===== config.mk =====
export PLATFORM = asap7
export DESIGN_NAME = lift_scheduler
export DESIGN_NICKNAME = d
export VERILOG_FILES = /design/src/rtl/lift_scheduler.sv
export SDC_FILE = /design/constraint.sdc
export NUM_CORES = 1
export LEC_CHECK = 0
export BUFFER_PORTS_ARGS = -buffer_cell BUFx2_ASAP7_75t_R
export CAP_MARGIN = 20
export CORE_ASPECT_RATIO = 0.6
export CORE_MARGIN = 1
export CORE_UTILIZATION = 59
export CORNER = TC
export DETAILED_ROUTE_END_ITERATION = 16
export PLACE_DENSITY_LB_ADDON = 0.3
export SLEW_MARGIN = 15
export SYNTH_ARGS = -nofsm -noshare
export SYNTH_HDL_FRONTEND = slang
export SYNTH_SLANG_ARGS = --single-unit

===== constraint.sdc =====
# times in ps, capacitances in fF
create_clock -name clk -period 410 [get_ports clk]
set_input_delay 41 -clock clk [delete_from_list [all_inputs] [get_ports clk]]
set_output_delay 41 -clock clk [all_outputs]
set_load 3 [all_outputs]

===== src/rtl/lift_scheduler.sv =====
// SCAN-policy lift car scheduler: latches floor calls, steps the car one floor per
// travel interval and runs a timed door dwell. Define LIFT_DOOR_REOPEN_EN to let a
// same-floor call during the dwell restart the door timer.
module lift_scheduler #(
  parameter int NFLOORS    = 4,
  parameter int TRAVEL_CYC = 4,
  parameter int DOOR_CYC   = 3
) (
  input  logic               clk,
  input  logic               rst,
  input  logic [NFLOORS-1:0] req,
  output logic [2:0]         floor,
  output logic               dir,
  output logic               moving,
  output logic               door_open,
  output logic               arrive,
  output logic [NFLOORS-1:0] pending
);
  localparam int TMAX = (TRAVEL_CYC > DOOR_CYC) ? TRAVEL_CYC : DOOR_CYC;
  localparam int TW   = $clog2(TMAX + 1);

  typedef enum logic [1:0] {S_IDLE, S_MOVE, S_DOOR} state_e;

  state_e             state_q, state_d;
  logic [2:0]         floor_q, floor_d, nxt_floor;
  logic               dir_q, dir_d, arrive_q, arrive_d, at_end;
  logic [TW-1:0]      tmr_q, tmr_d;
  logic [NFLOORS-1:0] pending_q, pending_d, pend_in, clear_mask;
  logic [NFLOORS-1:0] cur_oh, nxt_oh, above_m, below_m, beyond_m;

  always_ff @(posedge clk or posedge rst) begin
    if (rst) begin
      state_q   <= S_IDLE;
      floor_q   <= '0;
      dir_q     <= 1'b1;
      arrive_q  <= 1'b0;
      tmr_q     <= '0;
      pending_q <= '0;
    end else begin
      state_q   <= state_d;
      floor_q   <= floor_d;
      dir_q     <= dir_d;
      arrive_q  <= arrive_d;
      tmr_q     <= tmr_d;
      pending_q <= pending_d;
    end
  end

  // Floor masks relative to the current floor and to the floor the car steps into.
  always_comb begin
    nxt_floor = dir_q ? floor_q + 3'd1 : floor_q - 3'd1;
    at_end    = dir_q ? (floor_q == 3'(NFLOORS-1)) : (floor_q == 3'd0);
    pend_in   = pending_q | req;
    for (int i = 0; i < NFLOORS; i++) begin
      cur_oh[i]   = (floor_q == 3'(i));
      nxt_oh[i]   = (nxt_floor == 3'(i));
      above_m[i]  = (3'(i) > floor_q);
      below_m[i]  = (3'(i) < floor_q);
      beyond_m[i] = dir_q ? (3'(i) > nxt_floor) : (3'(i) < nxt_floor);
    end
  end

  always_comb begin
    state_d    = state_q;
    floor_d    = floor_q;
    dir_d      = dir_q;
    arrive_d   = 1'b0;
    tmr_d      = tmr_q;
    clear_mask = '0;
    case (state_q)
      S_IDLE: begin
        if (|(pending_q & cur_oh)) begin
          state_d    = S_DOOR;
          clear_mask = cur_oh;
          tmr_d      = TW'(DOOR_CYC - 1);
        end else if (|pending_q) begin
          state_d = S_MOVE;
          tmr_d   = TW'(TRAVEL_CYC - 1);
          dir_d   = dir_q ? (|(pending_q & above_m)) : !(|(pending_q & below_m));
          if (floor_q == 3'd0)                 dir_d = 1'b1;
          else if (floor_q == 3'(NFLOORS-1))   dir_d = 1'b0;
        end
      end
      S_MOVE: begin
        if (tmr_q != '0) begin
          tmr_d = tmr_q - TW'(1);
        end else if (at_end) begin
          state_d = S_IDLE;
        end else begin
          floor_d  = nxt_floor;
          arrive_d = 1'b1;
          if (|(pend_in & nxt_oh)) begin
            state_d    = S_DOOR;
            clear_mask = nxt_oh;
            tmr_d      = TW'(DOOR_CYC - 1);
          end else if (|(pend_in & beyond_m)) begin
            tmr_d = TW'(TRAVEL_CYC - 1);
          end else begin
            state_d = S_IDLE;
          end
        end
      end
      S_DOOR: begin
        // Same-floor calls are absorbed while the door is open.
        clear_mask = cur_oh;
`ifdef LIFT_DOOR_REOPEN_EN
        if (|(req & cur_oh))        tmr_d   = TW'(DOOR_CYC - 1);
        else if (tmr_q == '0)       state_d = S_IDLE;
        else                        tmr_d   = tmr_q - TW'(1);
`else
        if (tmr_q == '0)            state_d = S_IDLE;
        else                        tmr_d   = tmr_q - TW'(1);
`endif
      end
      default: state_d = S_IDLE;
    endcase
    pending_d = pend_in & ~clear_mask;
  end

  always_comb begin
    moving    = (state_q == S_MOVE);
    door_open = (state_q == S_DOOR);
    floor     = floor_q;
    dir       = dir_q;
    arrive    = arrive_q;
    pending   = pending_q;
  end
endmodule

# After elaboration in Yosys (flattened, before gate mapping)
# Cells that the tools add are included.
# word_totals
register_bits	14
in_bits	6
out_inout_bits	11
elab_cells	99
# op_classes
addsub	3
n_lt_le_gt_ge	14
eq_ne	15
mux	33
bitwise	11
n_reduce_logical	17
# ops
operator	n
4-bit AND	6
3-bit 2-to-1 mux	8
4-bit OR reduction	6
4-bit 2-to-1 mux	4
2-bit 2-to-1 mux	7
3-bit by 2-bit equality test with 1-bit output (second input constant)	4
2-bit by 3-bit > comparator with 1-bit output (first input constant)	4
1-bit by 3-bit < comparator with 1-bit output (first input constant)	4
2-bit by 3-bit < comparator with 1-bit output (first input constant)	4
4-bit case mux with 3 select lines	1
1-bit 2-to-1 mux	11
3-bit logical NOT	3
3-bit case mux with 3 select lines	1
3-bit by 1-bit equality test with 1-bit output (second input constant)	2
1-bit by 3-bit > comparator with 1-bit output (first input constant)	2
2-bit case mux with 3 select lines	1
3-bit AND reduction	2
3-bit nonzero test	2
3-bit by 1-bit subtractor with 3-bit output (second input constant)	2
5-bit AND reduction	1
2-bit != test (second input constant)	2
4-bit by 1-bit != test with 1-bit output (second input constant)	1
4-bit != test (second input constant)	1
4-bit NOT	1
other kinds (11)	13

# Logic depth before layout (Yosys ltp)
# Gate-level depths: netlist of the first run.
# depth
word_depth	11
depth_mapped	8
ltp_nobuf	6

# Worst setup path after synthesis of the first run
# No wires, ideal clock.
# synth_path
path_kind	register to register
start	register floor_q[0] (netlist: floor[0])
end	register tmr_q[0]
setup_ps	8.8
arrival_ps	291.0
required_time_ps	401.2
path_slack_ps	110.2
path_stages_with_launch	8
path_buffers	1
synth_period_minus_slack_ps	299.8
path_cell_list	DFFASRHQNx1 -> BUFx6f -> OR4x1 -> OA31x2 -> AO32x1 -> OA211x2 -> OR4x1 -> OA31x2
# synth_via
elab_chain_cells	9
elab_cells_between_ends	38
classes_between	2 x add/sub; 7 x order compare; 9 x eq/ne; 11 x mux; 3 x bitwise; 6 x reduce/logical
# synth_rtl
element	line	text
from (decl)	25	logic [2:0] floor_q, floor_d, nxt_floor;
from (signal assigned)	41	floor_q <= floor_d;
parallel branches: the longest is 9 deep, another holds 3-bit by 1-bit subtractor with 3-bit output	-	
to (signal assigned)	44	tmr_q <= tmr_d;
to (decl)	27	logic [TW-1:0] tmr_q, tmr_d;
# Several ways; the timed one is not identified. The select of a mux whose other input is x is not followed.
# A chain may end at the register's enable or synchronous reset.

# Worst setup path in the final report of the first run
# layout_path
start	register floor_q[1] (netlist: floor[1])
end	register tmr_q[0]
# Same word-level chain as after synthesis.

==> results of run 1 <==
==> placed cells by master, fill, tap and decap left out, drive strengths merged, types with 2 or more instances in the layout <==
cell type,n
BUF,26
INV,25
DFFASRHQN,14
TIEHI,14
NAND2,13
AO21,12
OA21,10
AND3,9
OA211,8
OR3,6
OR4,6
NOR2,5
AOI21,5
NOR3,4
XNOR2,4
AND2,4
AO22,4
OA31,3
AO32,3
OAI21,3
AOI211,3
AND4,2
OAI22,2
==> logic make-up (layout without fill, tap and decap cells) <==
family                     after synthesis  count (layout)  share of synthesized area [%]
adders and majority gates                1               1                          0.643
DFF                                     14              14                           26.0
buffers and inverters                   38              51                           11.5
and+or+nand+nor                         51              51                           24.4
other                                    1              14                          0.214
AOI/OAI and AO/OA                       56              56                           33.4
xor gates and xnor gates                 5               5                           3.93
==> registers in the layout (all words and copies together), names as in the netlist <==
signal / cells
tmr_q: 3
state_q: 2
arrive: 1
pending: 4
dir: 1
floor: 3
==> worst paths after layout <==
| check | from | to | slack [ps] | cells past startpoint |
|---|---|---|---|---|
| max | floor[1]$_DFFE_PP0P_ | tmr_q[0]$_DFFE_PP0P_ | 65 | 7 |
| min | rst | tmr_q[1]$_DFFE_PP0P_ | 22 | 2 |
| max reg2reg | floor[1]$_DFFE_PP0P_ | tmr_q[0]$_DFFE_PP0P_ | 65 | 7 |
| min reg2reg | tmr_q[2]$_DFFE_PP0P_ | tmr_q[2]$_DFFE_PP0P_ | 75 | 2 |
| max in group asynchronous | rst | dir$_DFFE_PP1P_ | 328 | 2 |
| min in group clk | req[3] | pending[3]$_DFF_PP0_ | 22 | 2 |
==> Yosys cell counts (2+ instances only) <==
| master | instances | area, µm² |
|---|---|---|
| AOI211x1 | 3 | 0.525 |
| OA211x2 | 8 | 0.933 |
| AND3x1 | 9 | 0.787 |
| AO21x1 | 12 | 1.05 |
| AND2x2 | 4 | 0.350 |
| OA21x2 | 10 | 1.02 |
| DFFASRHQNx1 | 14 | 5.31 |
| BUFx2 | 5 | 0.365 |
| OR3x1 | 6 | 0.525 |
| INVx1 | 24 | 1.05 |
| NOR2x1 | 5 | 0.437 |
| XNOR2x2 | 4 | 0.642 |
| AO32x1 | 3 | 0.350 |
| BUFx4f | 2 | 0.233 |
| NAND2x1 | 13 | 1.14 |
| BUFx3 | 4 | 0.350 |
| AND4x1 | 2 | 0.204 |
| OR4x1 | 6 | 0.612 |
| AOI21x1 | 5 | 0.583 |
| OAI21x1 | 3 | 0.350 |
| NOR3x1 | 4 | 0.642 |
| OA31x2 | 3 | 0.656 |
| BUFx6f | 2 | 0.292 |
| AO22x1 | 4 | 0.525 |
| OAI22x1 | 2 | 0.292 |
==> routing by layer <==
metal / vias up / global-route usage [%] / wire length (µm)
M2: 888 / 24.1 / 172
M4: 17 / 3.13 / 68
M3: 160 / 14.7 / 180
M1: 625 / - / -
M5: 0 / 1.42 / 7
M6: 0 / 0 / 0
M7: - / 0 / 0
==> worst max-delay path, delay by kind of cell, from the launching register on <==
| kind | cells | cell delay [ps] |
|---|---|---|
| AOI/OAI and AO/OA | 4 | 136 |
| buffers and inverters | 1 | 45 |
| DFF | 1 | 104 |
| and+or+nand+nor | 2 | 54 |
==> area by class of cell <==
type / instances / area share, %
Multi-Input combinational cell: 113 / 55.9
Sequential cell: 14 / 23.3
Timing Repair Buffer: 22 / 7.43
Inverter: 25 / 4.87
Tap cell: 32 / 4.10
Tie cell: 14 / 2.69
Clock buffer: 4 / 1.73
==> metrics by stage <==
| step | area [µm²] | hold slack [ps] | setup slack, ps | std cells | util, % |
|---|---|---|---|---|---|
| floorplan | 21.0 | 49.2 | 110 | 179 | - |
| global placement | 22.4 | 74.2 | 75.1 | 220 | 68.5 |
| detailed placement | 22.4 | 74.5 | 70.7 | 220 | 68.5 |
| CTS | 22.8 | 21.4 | 67.0 | 224 | 69.7 |
| global route | 22.8 | 20.4 | 56.3 | 224 | 69.7 |
| finish | 22.8 | 21.6 | 64.9 | 224 | 69.7 |
==> power by group through the flow <==
stage	logic, W	registers (W)	clock network [W]
after floorplan	0.000242	0.0000649	0
after global placement	0.000236	0.0000933	0
after detailed placement	0.000238	0.0000940	0
after CTS	0.000239	0.0000925	0.0000304
after global routing	0.000250	0.0000949	0.0000317
final	0.000241	0.0000931	0.0000301
==> summary.txt, run 1 <==
Outcome
  – Status: completed

Detailed routing
  – Drt total wl: 428 µm
  – Drt first pass iters: 3
  – Via count: 1,690
  – 1st-iter DRT viols: 39
  – Post-DRT Antenna Nets: 0
  – Post-DR vias/cell: 7.54
  – # DRC: 0
  – Drt wl/cell: 1.91 µm

Floorplan
  – DIE AREA: 62.9 µm²
  – Starting Density: 62.5%
  – Chip width: 9.59 µm
  – IO Count: 17
  – Die Height: 6.56 µm
  – Core ar.: 32.7 µm²
  – # rows: 16

Worst setup path
  – Critical path class: flop to flop
  – Required @ worst endpoint: 451 ps
  – Cells along the critical path: BUFx3 > NOR3x1 > OA21x2 > AOI211x1 > OA211x2 > OR4x1 > OA31x2
  – Max stage delay cell, worst path: DFFASRHQNx1
  – CP max stage delay: 104 ps
  – Worst Path Arrival: 386 ps
  – Startpoint types: flop
  – Crit-path max FO: 14
  – Worst setup EP type: flop

Clocking
  – Clock root buffer: BUFx2
  – Clock-pin transition on the worst setup and hold timing paths: 28 ps
  – CTS Hold Bufs: 0
  – Clk Latency, worst-skew pair: 44 ps
  – CTS max path bufs: 2
  – Setup bufs post-CTS: 0
  – CTS tree: done
  – Clock sink count: 14
  – H-tree depth: 1
  – Resize count post-CTS: 0
  – CTS Buf Count: 3

Finish
  – FF+latch area: 5.31 µm²
  – Area occupied by multi-input gates: 12.7 µm²
  – Area growth syn-to-layout: 11.5%
  – Ant diodes: 0
  – Fillers: 175
  – # nets final: 199
  – Ratio of cells with drive above 1 in the final layout: 30.7%

Yosys
  – Synthesized flop and latch total: 14
  – Cells after Synth: 166
  – Count of different cell masters after synthesis: 34
  – Prevailing post-synth register cell: DFFASRHQNx1
  – Syn. warnings: 1
  – Mean Syn Cell Area: 0.123 µm²
  – Post-synth ARST share: 100%
  – Post-synthesis cell area: 20.4 µm²
  – Post-synthesis sequential area ratio: 26.0%

Power and ir drop
  – Reg power frac: 25.6%
  – Combinational Power Share: 66.2%
  – Internal power: 0.000188 W
  – Worst VDD drop: 0.00340 V
  – Clock power frac: 8.3%
  – Sw frac: 48.3%
  – PnR Total Power: 0.000364 W
  – PD cells: 16,000 nW/µm²
  – Pleak: 17.0 nW
  – Switch Pwr: 0.000176 W

STA
  – RSZ-0062 raised after global routing: no
  – Worst slew margin: 59.6%
  – Final Hold Vio Count: 0
  – # setup viols final: 0
  – Period utilization: 84.2%
  – Final-report max-slew violation count: 0
  – Worst-Margin Slew: 129 ps
  – Setup_tns: 0 ps
  – Fin crit period: 345 ps
  – Layout Skew: 3.25 ps
  – Fmax: 2.90 GHz

Run
  – Max Cap Violations: 0

Placed design
  – GP Congestion: 0.572
  – Number of port buffers: 16
  – Detail Placement HPWL: 332 µm

Global route
  – GRT Residual Overflow: 0
  – First-pass GRT wire length: 692 µm
  – Gr usage total: 8.82%
  – Vias in the first global route: 1,420
  – Largest net degree at the start of global routing: 15

Worst hold path
  – Worst Hold Class: primary input to asynchronous set/reset pin
Note: power is estimated with default switching activity, not from simulation.
==> run 2: changes to the inputs <==
CORE_UTILIZATION = 53   (was 59)
clock period = 290 ps   (was 410 ps; I/O delays follow)
==> run 2 against run 1 <==
Net effect:
- the flow now finishes with violations (setup timing)
- maximum frequency rose by 10%
- core utilization up 1.9 points
- global-route usage is 0.65 points higher
- largest cell class unchanged
==> summary.txt, run 2 (synthesis gave the netlist of run 1 again) <==
Outcome
  – Status: finished with violations (was completed)
  – Failing checks: setup timing

STA
  – Final WS setup: -22.9 ps (was 64.9 ps)
  – RSZ-0062 raised after global routing: yes (was no)
  – Setup_tns: -84.9 ps (was 0 ps)
  – Worst-Margin Slew: 63.5 ps (was 129 ps)
  – Worst slew margin: 80.2% (was 59.6%)
  – Fin crit period: 313 ps (was 345 ps)
  – Period utilization: 108% (was 84.2%)
  – Fmax: 3.20 GHz (was 2.90 GHz)
  – # setup viols final: 5 (was 0)
  – Layout Skew: 3.54 ps (was 3.25 ps)
  – Final-report max-slew violation count: 0 (unchanged)
  – WHS: 0.961 ps (was 21.6 ps)
  – Final Hold Vio Count: 0 (unchanged)

Detailed routing
  – Drt wl/cell: 1.89 µm (was 1.91 µm)
  – Routed wl M3: 208 µm (was 180 µm)
  – # DRC: 0 (unchanged)
  – WL M2: 185 µm (was 172 µm)
  – Post-DR vias/cell: 7.06 (was 7.54)
  – Post-DRT Antenna Nets: 0 (unchanged)
  – 1st-iter DRT viols: 47 (was 39)
  – Drt first pass iters: 3 (unchanged)
  – Via count: 1,835 (was 1,690)
  – Drt total wl: 491 µm (was 428 µm)
  – M4 WL: 88 µm (was 68 µm)

Global route
  – Largest net degree at the start of global routing: 15 (unchanged)
  – Vias in the first global route: 1,677 (was 1,420)
  – First-pass GRT wire length: 792 µm (was 692 µm)
  – Gr usage total: 9.48% (was 8.82%)
  – GRT Residual Overflow: 0 (unchanged)

Finish
  – Ratio of cells with drive above 1 in the final layout: 43.4% (was 30.7%)
  – Ant diodes: 0 (unchanged)
  – Commonest non-fill, non-tap cell in the layout: BUFx3 (was INVx1)
  – Area growth syn-to-layout: 27.9% (was 11.5%)
  – Largest register FFs: 4 (unchanged)
  – # nets final: 233 (was 199)
  – Most frequent cells in the layout: BUFx3 (38), INVx1 (22), BUFx2 (19) (was INVx1 (24), BUFx2 (19), DFFASRHQNx1 (14), TIEHIx1 (14), NAND2x1 (13))

Worst setup path
  – CP delay by family, top: compound AO/OA/AOI/OAI gates (unchanged)
  – Worst setup EP type: flop (unchanged)
  – Register-to-Register Path Depth: 6 (was 7)
  – R2R Setup Slk: -23 ps (was 65 ps)
  – CP bufs+invs: 0 (was 1)
  – CP max stage delay: 85 ps (was 104 ps)
  – Cells along the critical path: OR4x1 > OA31x2 > AO32x1 > OA211x2 > OR4x1 > OA31x2 (was BUFx3 > NOR3x1 > OA21x2 > AOI211x1 > OA211x2 > OR4x1 > OA31x2)
  – R2r endpoint: tmr_q[0]$_DFFE_PP0P_ (unchanged)
  – Required @ worst endpoint: 332 ps (was 451 ps)
  – Reg-to-Reg Start: floor[1]$_DFFE_PP0P_ (unchanged)
  – Worst Path Arrival: 354 ps (was 386 ps)
  – Max stage delay cell, worst path: DFFASRHQNx1 (unchanged)
  – Startpoint types: flop (unchanged)
  – Crit-path max FO: 6 (was 14)
  – Critical path class: flop to flop (unchanged)

Floorplan
  – Die Height: 6.81 µm (was 6.56 µm)
  – # rows: 17 (was 16)
  – Core ar.: 36.4 µm² (was 32.7 µm²)
  – Chip width: 10.0 µm (was 9.59 µm)
  – DIE AREA: 68.1 µm² (was 62.9 µm²)
  – Starting Density: 56.0% (was 62.5%)
  – IO Count: 17 (unchanged)

Clocking
  – Clock-pin transition on the worst setup and hold timing paths: 29 ps (was 28 ps)
  – Clock sink count: 14 (unchanged)
  – CTS tree: done (unchanged)
  – CTS max path bufs: 2 (unchanged)
  – Clk Latency, worst-skew pair: 44 ps (about the same)
  – CTS Buf Count: 3 (unchanged)
  – Clock root buffer: BUFx2 (unchanged)
  – H-tree depth: 1 (unchanged)

Placed design
  – Detail Placement HPWL: 394 µm (was 332 µm)
  – GP Congestion: 0.584 (was 0.572)
  – Number of port buffers: 16 (unchanged)

Power and ir drop
  – PD cells: 23,400 nW/µm² (was 16,000 nW/µm²)
  – Worst VDD drop: 0.00614 V (was 0.00340 V)
  – Pleak: 22.8 nW (was 17.0 nW)

Run
  – Max Cap Violations: 0 (unchanged)

Worst hold path
  – Worst Hold Class: primary input to asynchronous set/reset pin (unchanged)
-- run 2: changes by cell type in the layout (fill, tap and decap cells not counted), sizes merged --
cell  delta
BUF     +34
-- run 2: final cells by class --
| type | count | area, µm² |
|---|---|---|
| clock buffer | 4 | 0.394 |
| fill | 200 | 10.3 |
| inverter | 25 | 1.15 |
| multi-input combinational | 113 | 12.9 |
| sequential | 14 | 5.31 |
| tap | 34 | 0.991 |
| tie | 14 | 0.612 |
| timing repair buffer | 56 | 4.78 |
-- run 2: worst reg2reg max path: cells and delay by family (launching register included) --
kind / cells / stage delay (ps)
AO/OA/AOI/OAI: 4 / 137
AND/OR/NAND/NOR: 2 / 89
flip-flops: 1 / 85
-- run 2: report_power, final --
part	switching [W]	internal [W]	total, W
registers	0.0000293	0.0000798	0.000109
clock network	0.0000207	0.0000222	0.0000429
logic	0.000224	0.000234	0.000458
-- run 2: routing by layer --
layer | global-route usage (%) | part of all wire [%] | up-vias
M1 | - | - | 693
M2 | 23.6 | 38 | 962
M3 | 17.2 | 42 | 168
M4 | 3.30 | 18 | 12
M5 | 2.04 | 1.8 | 0
M6 | 0 | 0 | 0
M7 | 0 | 0 | -
-- run 2: worst max-delay path by stage --
stage / startpoint / end / slack (ps) / depth (start not counted)
after floorplan: floor[0]$_DFFE_PP0P_ / tmr_q[0]$_DFFE_PP0P_ / -6 / 7
after global placement: dir$_DFFE_PP1P_ / tmr_q[0]$_DFFE_PP0P_ / -11 / 6
after CTS: floor[1]$_DFFE_PP0P_ / tmr_q[0]$_DFFE_PP0P_ / -19 / 6
after global routing: floor[1]$_DFFE_PP0P_ / tmr_q[0]$_DFFE_PP0P_ / -28 / 6
final: floor[1]$_DFFE_PP0P_ / tmr_q[0]$_DFFE_PP0P_ / -23 / 6
after detailed placement: dir$_DFFE_PP1P_ / tmr_q[0]$_DFFE_PP0P_ / -17 / 6
-- run 2: repair_timing --
item	4_1_cts	5_1_grt
endpoints found under the setup margin	6	6
gates resized for setup	7	0
cloned	0	0
pin swaps	5	9
hold endpoints to repair	0	0
setup buffers	2	2
hold buffers	0	0
-- run 2: metrics by stage --
| step | power (W) | instances | area (µm²) | setup WS [ps] | utilization (%) |
|---|---|---|---|---|---|
| global placement | 0.000536 | 252 | 25.1 | -11.4 | 68.9 |
| CTS | 0.000602 | 258 | 25.9 | -19.3 | 71.1 |
| detailed placement | 0.000542 | 252 | 25.1 | -17.4 | 68.9 |
| global route | 0.000628 | 260 | 26.1 | -28.4 | 71.6 |
| floorplan | 0.000434 | 179 | 21.0 | -5.73 | - |
| finish | 0.000610 | 260 | 26.1 | -22.9 | 71.6 |
==> run 3: changes to the inputs <==
--- a/config.mk
+++ b/config.mk
@@ -13,4 +13,5 @@
 export CORNER = TC
 export DETAILED_ROUTE_END_ITERATION = 16
+export MAX_ROUTING_LAYER = M5
 export PLACE_DENSITY_LB_ADDON = 0.3
 export SLEW_MARGIN = 15
==> constraint.sdc (replaced) <==
# times in ps, capacitances in fF
create_clock -name clk -period 290 [get_ports clk]
set_input_delay 43.5 -clock clk [delete_from_list [all_inputs] [get_ports clk]]
set_output_delay 43.5 -clock clk [all_outputs]
set_load 3 [all_outputs]
==> run 3 against run 2 <==
Net effect:
- the run still ends with setup timing unresolved
- sequential power about the same
- sequential share of layout area down 0.24 points
- core utilization up 0.84 points
- setup slack worse by 1.2 ps
- register-to-register slack about the same
- via count up 2.5%
- combinational power up 3%
- cell area up 1.2%
- critical path type unchanged
- critical endpoint unchanged
- highest routed layer unchanged
==> summary.txt, run 3 (synthesis gave the netlist of run 1 again) <==
Outcome
  – Status: finished with violations (unchanged)
  – Failing checks: setup timing (unchanged)

Floorplan
  – Die Height: 6.81 µm (unchanged)
  – Core ar.: 36.4 µm² (unchanged)
  – # rows: 17 (unchanged)
  – IO Count: 17 (unchanged)
  – Starting Density: 56.0% (unchanged)
  – Chip width: 10.0 µm (unchanged)
  – DIE AREA: 68.1 µm² (unchanged)

Run
  – Max Cap Violations: 0 (unchanged)

Finish
  – Fillers: 202 (was 200)
  – Area occupied by multi-input gates: 12.9 µm² (about the same)
  – Area growth syn-to-layout: 29.4% (was 27.9%)
  – # nets final: 238 (was 233)
  – Design Area, Final: 26.4 µm² (was 26.1 µm²)
  – Ant diodes: 0 (unchanged)
  – Most frequent cells in the layout: BUFx3 (43), INVx1 (23), BUFx2 (19) (was BUFx3 (38), INVx1 (22), BUFx2 (19))
  – Ratio of cells with drive above 1 in the final layout: 44.3% (was 43.4%)
  – Largest register FFs: 4 (unchanged)
  – FF+latch area: 5.31 µm² (unchanged)
  – Commonest non-fill, non-tap cell in the layout: BUFx3 (unchanged)
  – Fin util: 72.5% (was 71.6%)

Worst setup path
  – Register-to-Register Path Depth: 7 (was 6)
  – Worst setup EP type: flop (unchanged)
  – Startpoint types: flop (unchanged)
  – Worst Path Arrival: 353 ps (was 354 ps)
  – Critical path class: flop to flop (unchanged)
  – Required @ worst endpoint: 329 ps (was 332 ps)
  – Crit-path max FO: 6 (unchanged)

STA
  – Fin crit period: 314 ps (was 313 ps)
  – Worst-Margin Slew: 63.3 ps (was 63.5 ps)
  – Worst slew margin: 80.2% (about the same)
  – # setup viols final: 5 (unchanged)
  – Fmax: 3.18 GHz (was 3.20 GHz)
  – Period utilization: 108% (about the same)
  – RSZ-0062 raised after global routing: yes (unchanged)
  – Setup_tns: -77.0 ps (was -84.9 ps)
  – WHS: 18.0 ps (was 0.961 ps)
  – Final Hold Vio Count: 0 (unchanged)
  – Layout Skew: 3.21 ps (was 3.54 ps)
  – Final WS setup: -24.1 ps (was -22.9 ps)
  – Final-report max-slew violation count: 0 (unchanged)

Placed design
  – GP Congestion: 0.666 (was 0.584)
  – Number of port buffers: 16 (unchanged)
  – Detail Placement HPWL: 397 µm (was 394 µm)
  – Pre-CTS setup slack: -17.4 ps (about the same)
  – Post-Place Cell Area: 25.2 µm² (was 25.1 µm²)

Power and ir drop
  – Pleak: 23.4 nW (was 22.8 nW)
  – PD cells: 23,200 nW/µm² (was 23,400 nW/µm²)
  – Worst VDD drop: 0.00590 V (was 0.00614 V)

Detailed routing
  – Drt first pass iters: 3 (unchanged)
  – Post-DR vias/cell: 7.13 (was 7.06)
  – Drt total wl: 522 µm (was 491 µm)
  – # DRC: 0 (unchanged)
  – Drt wl/cell: 1.98 µm (was 1.89 µm)
  – 1st-iter DRT viols: 41 (was 47)
  – Post-DRT Antenna Nets: 0 (unchanged)
  – Via count: 1,881 (was 1,835)

Global route
  – Largest net degree at the start of global routing: 15 (unchanged)
  – Vias in the first global route: 1,683 (was 1,677)
  – GRT Residual Overflow: 0 (unchanged)
  – Gr usage total: 13.1% (was 9.48%)
  – First-pass GRT wire length: 835 µm (was 792 µm)

Clocking
  – Clock-pin transition on the worst setup and hold timing paths: 26 ps (was 29 ps)
  – H-tree depth: 1 (unchanged)
  – CTS max path bufs: 2 (unchanged)
  – CTS tree: done (unchanged)
  – Clock root buffer: BUFx2 (unchanged)
  – CTS Buf Count: 3 (unchanged)
  – Clk Latency, worst-skew pair: 44 ps (about the same)
  – Clock sink count: 14 (unchanged)
  – CTS Hold Bufs: 0 (unchanged)

Worst hold path
  – Worst Hold Class: primary input to asynchronous set/reset pin (unchanged)
run 3: cell count changes in the layout (fill, tap and decap cells not counted):
cell,change
BUFx8,-1
NAND2x1,-1
BUFx3,+5
NAND2x2,+1
INVx2,-1
INVx1,+1
run 3: path summary, 6_finish.rpt:
check,from,end,slack [ps]
max,floor[1]$_DFFE_PP0P_,tmr_q[0]$_DFFE_PP0P_,-24
max in group asynchronous,rst,dir$_DFFE_PP1P_,236
min in group clk,req[3],pending[3]$_DFF_PP0_,25
max reg2reg,floor[1]$_DFFE_PP0P_,tmr_q[0]$_DFFE_PP0P_,-24
min reg2reg,tmr_q[2]$_DFFE_PP0P_,tmr_q[2]$_DFFE_PP0P_,82
min,rst,pending[0]$_DFF_PP0_,18
run 3: critical path: stages (launching register included):
cell and delay [ps]:
DFFASRHQNx1 80, BUFx3 32, AND3x1 30, OA21x2 28, AOI211x1 28, OA211x2 47
OR4x1 36, OA31x2 28
run 3: final cells by class:
cell class | instances | area share (%)
tie cells | 14 | 2.32
well taps | 34 | 3.75
inverters | 25 | 4.31
multi-input cells | 113 | 48.9
flip-flops and latches | 14 | 20.1
repair buffers | 61 | 19.8
clock buffers | 3 | 0.828
run 3: metrics by stage:
stage | instances | total power [W]
after global placement | 253 | 0.000538
after global routing | 264 | 0.000630
after detailed placement | 253 | 0.000544
after CTS | 263 | 0.000601
final | 264 | 0.000612
after floorplan | 179 | 0.000434
run 3: repair_timing:
action                     4_1_cts  5_1_grt
resized for setup                6        1
setup buffers                    7        1
setup endpoints to repair        6        6
pin swaps                       11        4
run 3: per-layer routing:
layer | vias to the layer above | track usage (%) | wire length (µm)
M1 | 702 | - | -
M4 | 14 | 4.20 | 94
M5 | 0 | 1.22 | 6
M2 | 982 | 24.6 | 187
M6 | 0 | - | 0
M3 | 183 | 18.8 | 234
M7 | - | - | 0
run 3: where the power goes:
part,internal [W],switching (W),total [W]
clock network,0.0000108,0.0000191,0.0000298
logic,0.000243,0.000231,0.000474
registers,0.0000799,0.0000286,0.000109
total,0.000333,0.000279,0.000612
